==> src/rtl/mem_access_if.sv <==
// Request/response and memory-side signals of the load/store access unit.
// The master side is the pipeline MEM stage plus data memory; the slave side is the unit.
interface mem_access_if;
    logic        req_valid;
    logic        req_load;
    logic        req_store;
    logic [2:0]  req_funct3;
    logic [31:0] req_addr;
    logic [31:0] req_wdata;
    logic        stall;
    logic        resp_valid;
    logic [31:0] resp_rdata;
    logic        err;
    logic        mem_read;
    logic        mem_write;
    logic [31:0] mem_address;
    logic [31:0] mem_wdata;
    logic [3:0]  mem_byte_enable;
    logic        mem_resp;
    logic [31:0] mem_rdata;

    modport master (
        output req_valid, req_load, req_store, req_funct3, req_addr, req_wdata,
        output mem_resp, mem_rdata,
        input  stall, resp_valid, resp_rdata, err,
        input  mem_read, mem_write, mem_address, mem_wdata, mem_byte_enable
    );

    modport slave (
        input  req_valid, req_load, req_store, req_funct3, req_addr, req_wdata,
        input  mem_resp, mem_rdata,
        output stall, resp_valid, resp_rdata, err,
        output mem_read, mem_write, mem_address, mem_wdata, mem_byte_enable
    );
endinterface

==> src/rtl/mem_access_unit.sv <==
// RV32I load/store unit: validates, aligns and issues one memory access per
// instruction, stalling the pipeline until the memory completes.
module mem_access_unit (
    input  logic         clk,
    input  logic         rst,
    mem_access_if.slave  bus
);
    typedef enum logic [1:0] {IDLE, ACCESS, DONE} state_t;

    state_t      state;
    logic        lat_load;
    logic [2:0]  lat_funct3;
    logic [1:0]  lat_offset;

    logic        one_op;
    logic        both_op;
    logic        load_legal;
    logic        store_legal;
    logic        legal;
    logic        aligned;
    logic        req_ok;
    logic [1:0]  offset;

    assign offset = bus.req_addr[1:0];

    // Request qualification: exactly one op, known funct3, naturally aligned.
    always_comb begin
        one_op      = bus.req_load ^ bus.req_store;
        both_op     = bus.req_load & bus.req_store;
        load_legal  = 1'b0;
        store_legal = (bus.req_funct3[2] == 1'b0) && (bus.req_funct3[1:0] != 2'b11);
        aligned     = 1'b1;
        case (bus.req_funct3)
            3'b000, 3'b001, 3'b010, 3'b100, 3'b101: load_legal = 1'b1;
            default:                                load_legal = 1'b0;
        endcase
        case (bus.req_funct3[1:0])
            2'b01:   aligned = ~offset[0];
            2'b10:   aligned = (offset == 2'b00);
            default: aligned = 1'b1;
        endcase
        legal  = one_op & (bus.req_load ? load_legal : store_legal);
        req_ok = bus.req_valid & legal & aligned;
    end

    assign bus.stall = req_ok & (state != DONE);
    assign bus.err   = ~rst & (state == IDLE) & bus.req_valid
                     & (both_op | (one_op & ~(legal & aligned)));

    function automatic logic [3:0] store_mask(input logic [2:0] f3, input logic [1:0] off);
        case (f3[1:0])
            2'b00:   return 4'b0001 << off;
            2'b01:   return off[1] ? 4'b1100 : 4'b0011;
            default: return 4'b1111;
        endcase
    endfunction

    function automatic logic [31:0] store_data(input logic [2:0] f3, input logic [31:0] w);
        case (f3[1:0])
            2'b00:   return {4{w[7:0]}};
            2'b01:   return {2{w[15:0]}};
            default: return w;
        endcase
    endfunction

    function automatic logic [31:0] load_extract(input logic [2:0] f3, input logic [1:0] off,
                                                 input logic [31:0] w);
        logic [7:0]  b;
        logic [15:0] h;
        case (off)
            2'b00:   b = w[7:0];
            2'b01:   b = w[15:8];
            2'b10:   b = w[23:16];
            default: b = w[31:24];
        endcase
        h = off[1] ? w[31:16] : w[15:0];
        case (f3)
            3'b000:  return {{24{b[7]}}, b};
            3'b001:  return {{16{h[15]}}, h};
            3'b100:  return {24'h0, b};
            3'b101:  return {16'h0, h};
            default: return w;
        endcase
    endfunction

    // Control FSM with registered memory strobes and response.
    always_ff @(posedge clk or posedge rst) begin
        if (rst) begin
            state               <= IDLE;
            lat_load            <= 1'b0;
            lat_funct3          <= 3'b000;
            lat_offset          <= 2'b00;
            bus.mem_read        <= 1'b0;
            bus.mem_write       <= 1'b0;
            bus.mem_address     <= 32'h0;
            bus.mem_wdata       <= 32'h0;
            bus.mem_byte_enable <= 4'h0;
            bus.resp_valid      <= 1'b0;
            bus.resp_rdata      <= 32'h0;
        end else begin
            case (state)
                IDLE: begin
                    if (req_ok) begin
                        lat_load            <= bus.req_load;
                        lat_funct3          <= bus.req_funct3;
                        lat_offset          <= offset;
                        bus.mem_read        <= bus.req_load;
                        bus.mem_write       <= bus.req_store;
                        bus.mem_address     <= {bus.req_addr[31:2], 2'b00};
                        bus.mem_wdata       <= bus.req_store ? store_data(bus.req_funct3, bus.req_wdata)
                                                             : 32'h0;
                        bus.mem_byte_enable <= bus.req_load ? 4'b1111
                                                            : store_mask(bus.req_funct3, offset);
                        state               <= ACCESS;
                    end
                end
                ACCESS: begin
                    if (bus.mem_resp) begin
                        bus.mem_read   <= 1'b0;
                        bus.mem_write  <= 1'b0;
                        bus.resp_valid <= 1'b1;
                        bus.resp_rdata <= lat_load ? load_extract(lat_funct3, lat_offset, bus.mem_rdata)
                                                   : 32'h0;
                        state          <= DONE;
                    end
                end
                DONE: begin
                    bus.resp_valid <= 1'b0;
                    state          <= IDLE;
                end
                default: state <= IDLE;
            endcase
        end
    end
endmodule

==> src/flat_wrapper.sv <==
// flat-port wrapper written by rule: the top's interface ports become plain ports
module mem_access_unit_flat 
  (clk, rst, bus_req_valid, bus_req_load, bus_req_store, bus_req_funct3, bus_req_addr, bus_req_wdata, bus_mem_resp, bus_mem_rdata, bus_stall, bus_resp_valid, bus_resp_rdata, bus_err, bus_mem_read, bus_mem_write, bus_mem_address, bus_mem_wdata, bus_mem_byte_enable);
  mem_access_if bus_i ();
  input  logic clk;
  input  logic rst;
  input wire logic [$bits(bus_i.req_valid)-1:0] bus_req_valid;
  input wire logic [$bits(bus_i.req_load)-1:0] bus_req_load;
  input wire logic [$bits(bus_i.req_store)-1:0] bus_req_store;
  input wire logic [$bits(bus_i.req_funct3)-1:0] bus_req_funct3;
  input wire logic [$bits(bus_i.req_addr)-1:0] bus_req_addr;
  input wire logic [$bits(bus_i.req_wdata)-1:0] bus_req_wdata;
  input wire logic [$bits(bus_i.mem_resp)-1:0] bus_mem_resp;
  input wire logic [$bits(bus_i.mem_rdata)-1:0] bus_mem_rdata;
  output wire logic [$bits(bus_i.stall)-1:0] bus_stall;
  output wire logic [$bits(bus_i.resp_valid)-1:0] bus_resp_valid;
  output wire logic [$bits(bus_i.resp_rdata)-1:0] bus_resp_rdata;
  output wire logic [$bits(bus_i.err)-1:0] bus_err;
  output wire logic [$bits(bus_i.mem_read)-1:0] bus_mem_read;
  output wire logic [$bits(bus_i.mem_write)-1:0] bus_mem_write;
  output wire logic [$bits(bus_i.mem_address)-1:0] bus_mem_address;
  output wire logic [$bits(bus_i.mem_wdata)-1:0] bus_mem_wdata;
  output wire logic [$bits(bus_i.mem_byte_enable)-1:0] bus_mem_byte_enable;
  assign bus_i.req_valid = bus_req_valid;
  assign bus_i.req_load = bus_req_load;
  assign bus_i.req_store = bus_req_store;
  assign bus_i.req_funct3 = bus_req_funct3;
  assign bus_i.req_addr = bus_req_addr;
  assign bus_i.req_wdata = bus_req_wdata;
  assign bus_i.mem_resp = bus_mem_resp;
  assign bus_i.mem_rdata = bus_mem_rdata;
  assign bus_stall = bus_i.stall;
  assign bus_resp_valid = bus_i.resp_valid;
  assign bus_resp_rdata = bus_i.resp_rdata;
  assign bus_err = bus_i.err;
  assign bus_mem_read = bus_i.mem_read;
  assign bus_mem_write = bus_i.mem_write;
  assign bus_mem_address = bus_i.mem_address;
  assign bus_mem_wdata = bus_i.mem_wdata;
  assign bus_mem_byte_enable = bus_i.mem_byte_enable;
  mem_access_unit u_core (.clk(clk), .rst(rst), .bus(bus_i));
endmodule
==> config.mk <==
export PLATFORM = ihp-sg13g2
export DESIGN_NAME = mem_access_unit_flat
export DESIGN_NICKNAME = d
export VERILOG_FILES = /design/src/rtl/mem_access_if.sv /design/src/rtl/mem_access_unit.sv /design/src/flat_wrapper.sv
export SDC_FILE = /design/constraint.sdc
export NUM_CORES = 1
export LEC_CHECK = 0
export BUFFER_PORTS_ARGS = -buffer_cell sg13g2_buf_4
export CORE_UTILIZATION = 51
export DETAILED_ROUTE_END_ITERATION = 12
export PLACE_DENSITY = 0.82
export REMOVE_ABC_BUFFERS = 1
export SLEW_MARGIN = 20
export SYNTH_ARGS = -nofsm -noshare
export SYNTH_HDL_FRONTEND = slang
export SYNTH_SLANG_ARGS = --single-unit
==> constraint.sdc <==
create_clock -name clk -period 3.4 [get_ports clk]
set_input_delay 0.68 -clock clk [delete_from_list [all_inputs] [get_ports clk]]
set_output_delay 0.68 -clock clk [all_outputs]
set_load 0.1 [all_outputs]
# Yosys cells after proc, flatten, opt, wreduce, memory -nomap -nowiden
# Cells that the tools add are included.
totals:
  register_bits: 109
  out_inout_bits: 105
  elab_cells: 82
classes:
  n_eq_ne: 17
  shifts: 1
  muxes: 22
  bitwise_logic: 16
  reduce_logical: 15
op_table:
  columns: ["op", "count"]
  rows:
  - ["$pmux W32 S4", 1]
  - ["$mux W32", 2]
  - ["$pmux W32 S2", 1]
  - ["$pmux W8 S3", 1]
  - ["$mux W16", 1]
  - ["$eq A3 B3 Y1 const B", 4]
  - ["$and A1 B1 Y1", 10]
  - ["$logic_not A2 Y1", 4]
  - ["$mux W4", 2]
  - ["$pmux W1 S2", 4]
  - ["$pmux W4 S2", 1]
  - ["$reduce_and A2 Y1", 4]
  - ["$eq A2 B1 Y1 const B", 3]
  - ["$eq A2 B2 Y1 const B", 3]
  - ["$eq A3 B1 Y1 const B", 2]
  - ["$logic_not A3 Y1", 2]
  - ["$mux W1", 6]
  - ["$ne A2 B2 Y1 const B", 3]
  - ["$reduce_or A5 Y1", 1]
  - ["$mux W2", 2]
  - ["$not A1 Y1", 4]
  - ["$pmux W2 S2", 1]
  - ["$reduce_bool A2 Y1", 2]
  - ["$shl A1 B2 Y4 const A", 1]
  - ["6 further kinds", 6]

# Logic depth before layout (Yosys ltp)
# Gate-level depths: netlist of the first run.
logic_depth:
  word_depth: 10
  mapped_depth: 7

# Worst setup path after synthesis of the first run
# OpenSTA, ideal clock, no wires.
synth_path:
  path_kind: "input -> output"
  from: "in bus_req_funct3[0]"
  to: "out bus_err"
  t_arrival_ps: 1975
  required_ps: 2720
  setup_slack_ps: 745
  cell_stages: 5
  n_path_buf: 1
  cell_sequence: "nor2_2 > buf_2 > o21ai_1 > nor2_1 > nor3_1"
synth_between:
  elab_chain_len: 10
  word_cells_on_any_way: 19
synth_lines:
  columns: ["item", "line_no", "rtl"]
  rows:
  - ["from (decl)", "flat_wrapper.sv:10", "input wire logic [$bits(bus_i.req_funct3)-1:0] bus_req_funct3;"]
  - ["$eq A3 B1 Y1, or another cell as far along", "mem_access_unit.sv:33", "case (bus.req_funct3)"]
  - ["$reduce_or A5 Y1", "mem_access_unit.sv:33", null]
  - ["$mux W1", "mem_access_unit.sv:33", null]
  - ["$mux W1", "mem_access_unit.sv:42", "legal = one_op & (bus.req_load ? load_legal : store_legal);"]
  - ["$and A1 B1 Y1", "mem_access_unit.sv:42", null]
  - ["$and A1 B1 Y1 *", "mem_access_unit.sv:48", "& (both_op | (one_op & ~(legal & aligned)));"]
  - ["$not A1 Y1 *", "mem_access_unit.sv:48", null]
  - ["$and A1 B1 Y1 *", "mem_access_unit.sv:48", null]
  - ["$or A1 B1 Y1 *", "mem_access_unit.sv:48", null]
  - ["$and A1 B1 Y1 *", "mem_access_unit.sv:48", null]
  - ["to (decl)", "flat_wrapper.sv:18", "output wire logic [$bits(bus_i.err)-1:0] bus_err;"]
# Mark *: on every way between the ends. The rest lies on a longest branch, timed or not.

# Final worst setup path of the first run
layout_path:
  from: "in bus_req_funct3[1]"
  to: "out bus_err"
# The elaborated chain is that of the path after synthesis.

==> flow_summary.ini, run 1 <==
[status]
status = finished with violations
violations = max-fanout violations

[layout]
nNetsFinal = 827
nFillCells = 825
post-route-util_pct = 70.5
layout_commonest_cell = buf_4
diodes = 0
design_area_sq_um = 13200
drive_above_1_share_pct = 31.7
final_cell_mix = 208 x buf_4, 110 x mux2_1, 109 x dfrbpq_1
area_growth_pct = 35.1

[die]
start_util_pct = 52.2
die_w_microns = 173
die_h_microns = 173
core_area_sq_um = 18700
row_count = 36
tap_cells = 0
die_area_sq_um = 30100
ios = 210

[global_routing]
antenna_found_initial = 0
first_global_vias = 4706
grt_use_total_pct = 10.3
grt_pass1_wl_microns = 34700
grt_max_degree = 17
grt-ovfl-total = 0

[route]
routed_wl_microns = 22900
ant_nets = 0
drtIter0Drc = 279
wl_per_cell_microns = 31.7
firstDrtPassIters = 4
drcViolationCount = 0
viasPerCell = 6.01
dr_total_vias = 4348

[critical_path]
start_kind = input port
r2r_start = u_core.state[0]
cp.required_ns = 2.72
slowest_delay_ns = 0.21
crit_start = bus_req_funct3[1]
cp_slowest_cell = buf_4
crit_top_cell = buf_4
worstSetupPathType = in2out
worstPathArrival_ns = 1.41
worst-r2r-setup-slack_ns = 1.82
cp_max_fo = 8
critical_path.endpoint_type = primary output
path_cells = buf_4 -> nor2_2 -> o21ai_1 -> nor2_1 -> nor3_1 -> buf_4

[power_and_ir_drop]
power_density_nw_per_um2 = 422
p_leak_nw = 463
vdd.ir_drop.worst_mv = 3.87
p_total_mw = 5.57

[timing]
period_minus_slack_ns = 2.09
rsz0062_at_grt = no
fin_setup_tns_ns = 0
relSlewSlack_pct = 77.6
maxSlewViolCount = 0
worstMarginPinSlew_ns = 0.563
hold_viol = 0
fmax_ghz = 0.477
drv_fanout = 1
fin_skew_ns = 0.00610
whs_ns = 0.304
setup_violations = 0
period_share_pct = 61.6

[synthesis]
synth.distinct_cells = 29
avgSynthCellArea_sq_um = 20.5
synth_area_sq_um = 9780
ys_ff_latch = 109
netlist_instances = 476
synth.yosys.warnings = 1
yosysSeqAreaShare_pct = 54.6

[hold_path]
min_from = u_core.bus.resp_rdata[1]
hp-class = reg2reg

[flow_run]
maxCapViolCount = 0

[cts]
clockBufferDepth = 2
cts_root_buffer = buf_4
cts_made_buffers = 17
clk_latency_ns = 0.34
cts-resized-gates = 0
cts_tree = done
ctsHoldBuffers = 0
cts_sinks = 109
clk_pin_slew_ns = 0.04
postCtsSetupBuffers = 0
htree_levels = 4

[placed_design]
gp_congestion = 0.596
port-buffer-count = 207
hpwl_microns = 19300
place_area_sq_um = 12800
worst max-delay path, delay by kind of cell:
| family | cells | cell delay [ns] |
|---|---|---|
| buffers and inverters | 2 | 0.32 |
| AOI/OAI and AO/OA | 1 | 0.14 |
| and+or+nand+nor | 3 | 0.28 |
per-stage QoR:
stage / worst slack (ns) / cells
final: 1.31 / 723
after global routing: 1.23 / 723
after CTS: 1.30 / 723
after detailed placement: 1.23 / 703
after global placement: 1.30 / 703
after floorplan: 0.142 / 440
cells by family (layout without fill, tap and decap cells):
logic type	count (synthesis)	count (layout)	synth area share, %
AOI/OAI and AO/OA	72	72	7.32
buffers and inverters	49	295	4.71
DFF	109	109	54.6
muxes	111	111	20.8
other	1	2	0.0742
and+or+nand+nor	134	134	12.5
final cells by class:
| class | instances | area, sq um | area share, % |
|---|---|---|---|
| clock buffer | 17 | 392 | 2.97 |
| clock inverter | 3 | 16.3 | 0.124 |
| inverter | 12 | 65.3 | 0.494 |
| multi-input combinational | 317 | 3970 | 30.1 |
| sequential | 109 | 5340 | 40.4 |
| tie | 2 | 14.5 | 0.110 |
| timing repair buffer | 263 | 3410 | 25.8 |
metal layers:
| metal | up-vias | wire, microns | global-route usage (%) |
|---|---|---|---|
| Metal1 | 2254 | - | - |
| Metal2 | 2000 | 11000 | 24.2 |
| Metal5 | - | 5 | 0 |
| Metal3 | 92 | 11400 | 17.6 |
| Metal4 | 2 | 503 | 0 |
flip-flops by register name, summed over array words and instances, names as in the netlist:
register,cells
u_core.bus.mem_address,30
u_core.bus.mem_byte_enable,4
u_core.bus.mem_read,1
u_core.bus.mem_wdata,32
u_core.bus.mem_write,1
u_core.bus.resp_rdata,32
u_core.bus.resp_valid,1
u_core.lat_funct3,3
u_core.lat_load,1
u_core.lat_offset,2
u_core.state,2
cell usage after synthesis (all sizes together):
master  instances  area, sq um
nand3          14          127
nor3            6         61.7
or3             1         12.7
nor4            1         21.8
tielo           1         7.26
a21oi          14          127
nor2b           4         36.3
and3            2         25.4
nand2b         10         90.7
nor2           11         87.1
or2             1         9.07
nand3b         11          140
nand4           2         21.8
a22oi          27          293
and2           40          363
mux2          110         2000
nand2          31          225
inv            12         65.3
dfrbpq        109         5340
a21o            1         12.7
o21ai          28          254
buf            37          396
a221oi          2         29.0
mux4            1         38.1
final timing paths:
kind | end | depth (start not counted)
hold / removal | u_core.bus.resp_rdata[1] | 2
min in group asynchronous | u_core.lat_offset[1] | 3
setup reg to reg | u_core.bus.resp_rdata[29] | 7
setup / recovery | bus_err | 6
max in group asynchronous | u_core.bus.resp_rdata[6] | 5
hold reg to reg | u_core.bus.resp_rdata[1] | 2
where the power goes:
group	switching [mW]	internal, mW
logic	1.72	0.726
registers	0.180	2.29
clock network	0.300	0.358
total	2.20	3.37
Note: power is estimated with default switching activity, not from simulation.
==> run 2: changes to the inputs <==
--- a/config.mk
+++ b/config.mk
@@ -6,9 +6,9 @@
 export NUM_CORES = 1
 export LEC_CHECK = 0
 export BUFFER_PORTS_ARGS = -buffer_cell sg13g2_buf_4
-export CORE_UTILIZATION = 51
+export CORE_UTILIZATION = 46
 export DETAILED_ROUTE_END_ITERATION = 12
-export PLACE_DENSITY = 0.82
+export PLACE_DENSITY = 0.78
 export REMOVE_ABC_BUFFERS = 1
 export SLEW_MARGIN = 20
 export SYNTH_ARGS = -nofsm -noshare
==> constraint.sdc (replaced) <==
create_clock -name clk -period 1.9 [get_ports clk]
set_input_delay 0.38 -clock clk [delete_from_list [all_inputs] [get_ports clk]]
set_output_delay 0.38 -clock clk [all_outputs]
set_load 0.1 [all_outputs]
==> run 2 against run 1 <==
Register-to-register slack worse by 1.3 ns. Highest routed layer is now Metal4. The flow still finishes with violations (max-fanout violations). Combinational power grew 79%. Sequential cell count stayed put. Sequential share of layout area down 1.4 points. Worst setup slack lost 0.86 ns. Count of clock-buffer cells in the layout did not move. First-iteration DRC count decreased by 33%. Global-route usage fell by 0.84 points. Wire length decreased by 0.14%. Clock power increased to 2.9 times the previous value.
==> flow_summary.ini, run 2 (synthesis gave the netlist of run 1 again) <==
[layout]
largestRegisters = u_core.bus.mem_wdata x32, u_core.bus.resp_rdata x32, u_core.bus.mem_address x30
layout_commonest_cell = buf_4
drive_above_1_share_pct = 31.8
area_growth_pct = 39.8
nFillCells = 964
multi_input_area_sq_um = 3970
fin_cells = 732
nNetsFinal = 836
final_cell_mix = 207 x buf_4, 110 x mux2_1, 109 x dfrbpq_1
regArea_sq_um = 5340
diodes = 0

[timing]
worst_slack_ns = 0.450
drv_fanout = 1
period_minus_slack_ns = 1.45
period_share_pct = 76.3
relSlewSlack_pct = 82.9
hold_viol = 0
rsz0062_at_grt = no
fin_skew_ns = 0.00419
maxSlewViolCount = 0
worstMarginPinSlew_ns = 0.428
fmax_ghz = 0.690
setup_violations = 0

[hold_path]
min_to = u_core.bus.mem_address[11]
hold_path_depth = 2
hp-class = in2reg
min_from = bus_req_addr[11]

[cts]
cts_made_buffers = 17
cts_root_buffer = buf_8
cts_sinks = 109
postCtsSetupBuffers = 0
cts_tree = done
clockBufferDepth = 2
clk_pin_slew_ns = 0.03
ctsHoldBuffers = 0
clk_latency_ns = 0.29
cts-resized-gates = 0
htree_levels = 4

[status]
status = finished with violations
violations = max-fanout violations

[die]
start_util_pct = 46.8
die_h_microns = 181
ios = 210
core_area_sq_um = 20900
row_count = 38
tap_cells = 0
die_area_sq_um = 32700
die_w_microns = 181

[route]
wl_metal4_microns = 390
metal3_length_microns = 11400
drcViolationCount = 0
metal2_length_microns = 11100
firstDrtPassIters = 4
ant_nets = 0
routed_wl_microns = 22900
dr_total_vias = 4313
drtIter0Drc = 188
viasPerCell = 5.89
wl_per_cell_microns = 31.3

[flow_run]
maxCapViolCount = 0

[critical_path]
r2r_start = u_core.state[1]
timing.rr.end = u_core.bus.resp_rdata[13]
start_kind = input port
cp.required_ns = 1.52
worstSetupPathType = in2out
reg2regPathDepth = 4
worstPathArrival_ns = 1.07
cp_max_fo = 7
worst-r2r-setup-slack_ns = 0.54
critical_path.endpoint_type = primary output

[global_routing]
first_global_vias = 4731
grt_use_total_pct = 9.43
antenna_found_initial = 0
grt_max_degree = 17
grt-ovfl-total = 0
grt_pass1_wl_microns = 34600

[power_and_ir_drop]
p_leak_nw = 582
power_density_nw_per_um2 = 781
vdd.ir_drop.worst_mv = 9.71

[placed_design]
gp_congestion = 0.599
place_ws_ns = 0.314
port-buffer-count = 207
hpwl_microns = 19200
dpl.cell_count = 712
-- run 2: per-stage QoR --
stage               total power [mW]  TNS (ns)  util, %  instance area [sq um]  hold slack (ns)
finish                          10.7         0     65.4                  13700            0.279
global route                    11.0         0     65.4                  13700            0.251
CTS                             10.7         0     65.4                  13700            0.260
detailed placement              8.84         0     61.8                  12900            0.290
global placement                8.78         0     61.8                  12900            0.282
floorplan                       7.51   -152.65        -                   9390            0.291
-- run 2: cell type report --
class                           instances  area share [%]
Clock buffer                           17            5.48
Clock inverter                          3           0.119
Inverter                               12           0.478
Multi-Input combinational cell        317            29.1
Sequential cell                       109            39.1
Tie cell                                2           0.106
Timing Repair Buffer                  272            25.7
-- run 2: power by group --
part,internal (mW),total [mW],switching (mW)
Combinational,1.30,4.37,3.07
Clock,1.26,1.88,0.613
Sequential,4.11,4.43,0.322
-- run 2: layer usage --
metal	up-vias	share of wire, %	track usage, %
Metal1	2275	-	-
Metal3	83	50	16.6
Metal5	-	0	0
Metal2	1955	49	21.6
Metal4	0	1.7	0
-- run 2: worst max-delay path by stage --
stage,start,to,cells past startpoint,slack (ns)
6_report,bus_req_funct3[1],bus_err,6,0.45
5_1_grt,bus_req_funct3[1],bus_err,6,0.40
4_1_cts,bus_req_funct3[1],bus_err,6,0.44
3_5_place_dp,bus_req_store,u_core.bus.mem_wdata[12],7,0.31
3_3_place_gp,bus_req_store,u_core.bus.mem_wdata[4],7,0.36
2_1_floorplan,bus_req_funct3[0],u_core.bus.mem_address[10],4,-1.06
-- run 2: worst max-delay path, cell delays in order --
cell and delay, ns:
buf_4 0.09, nor2_2 0.04, o21ai_1 0.13, nor2_1 0.08, nor3_1 0.14, buf_4 0.21
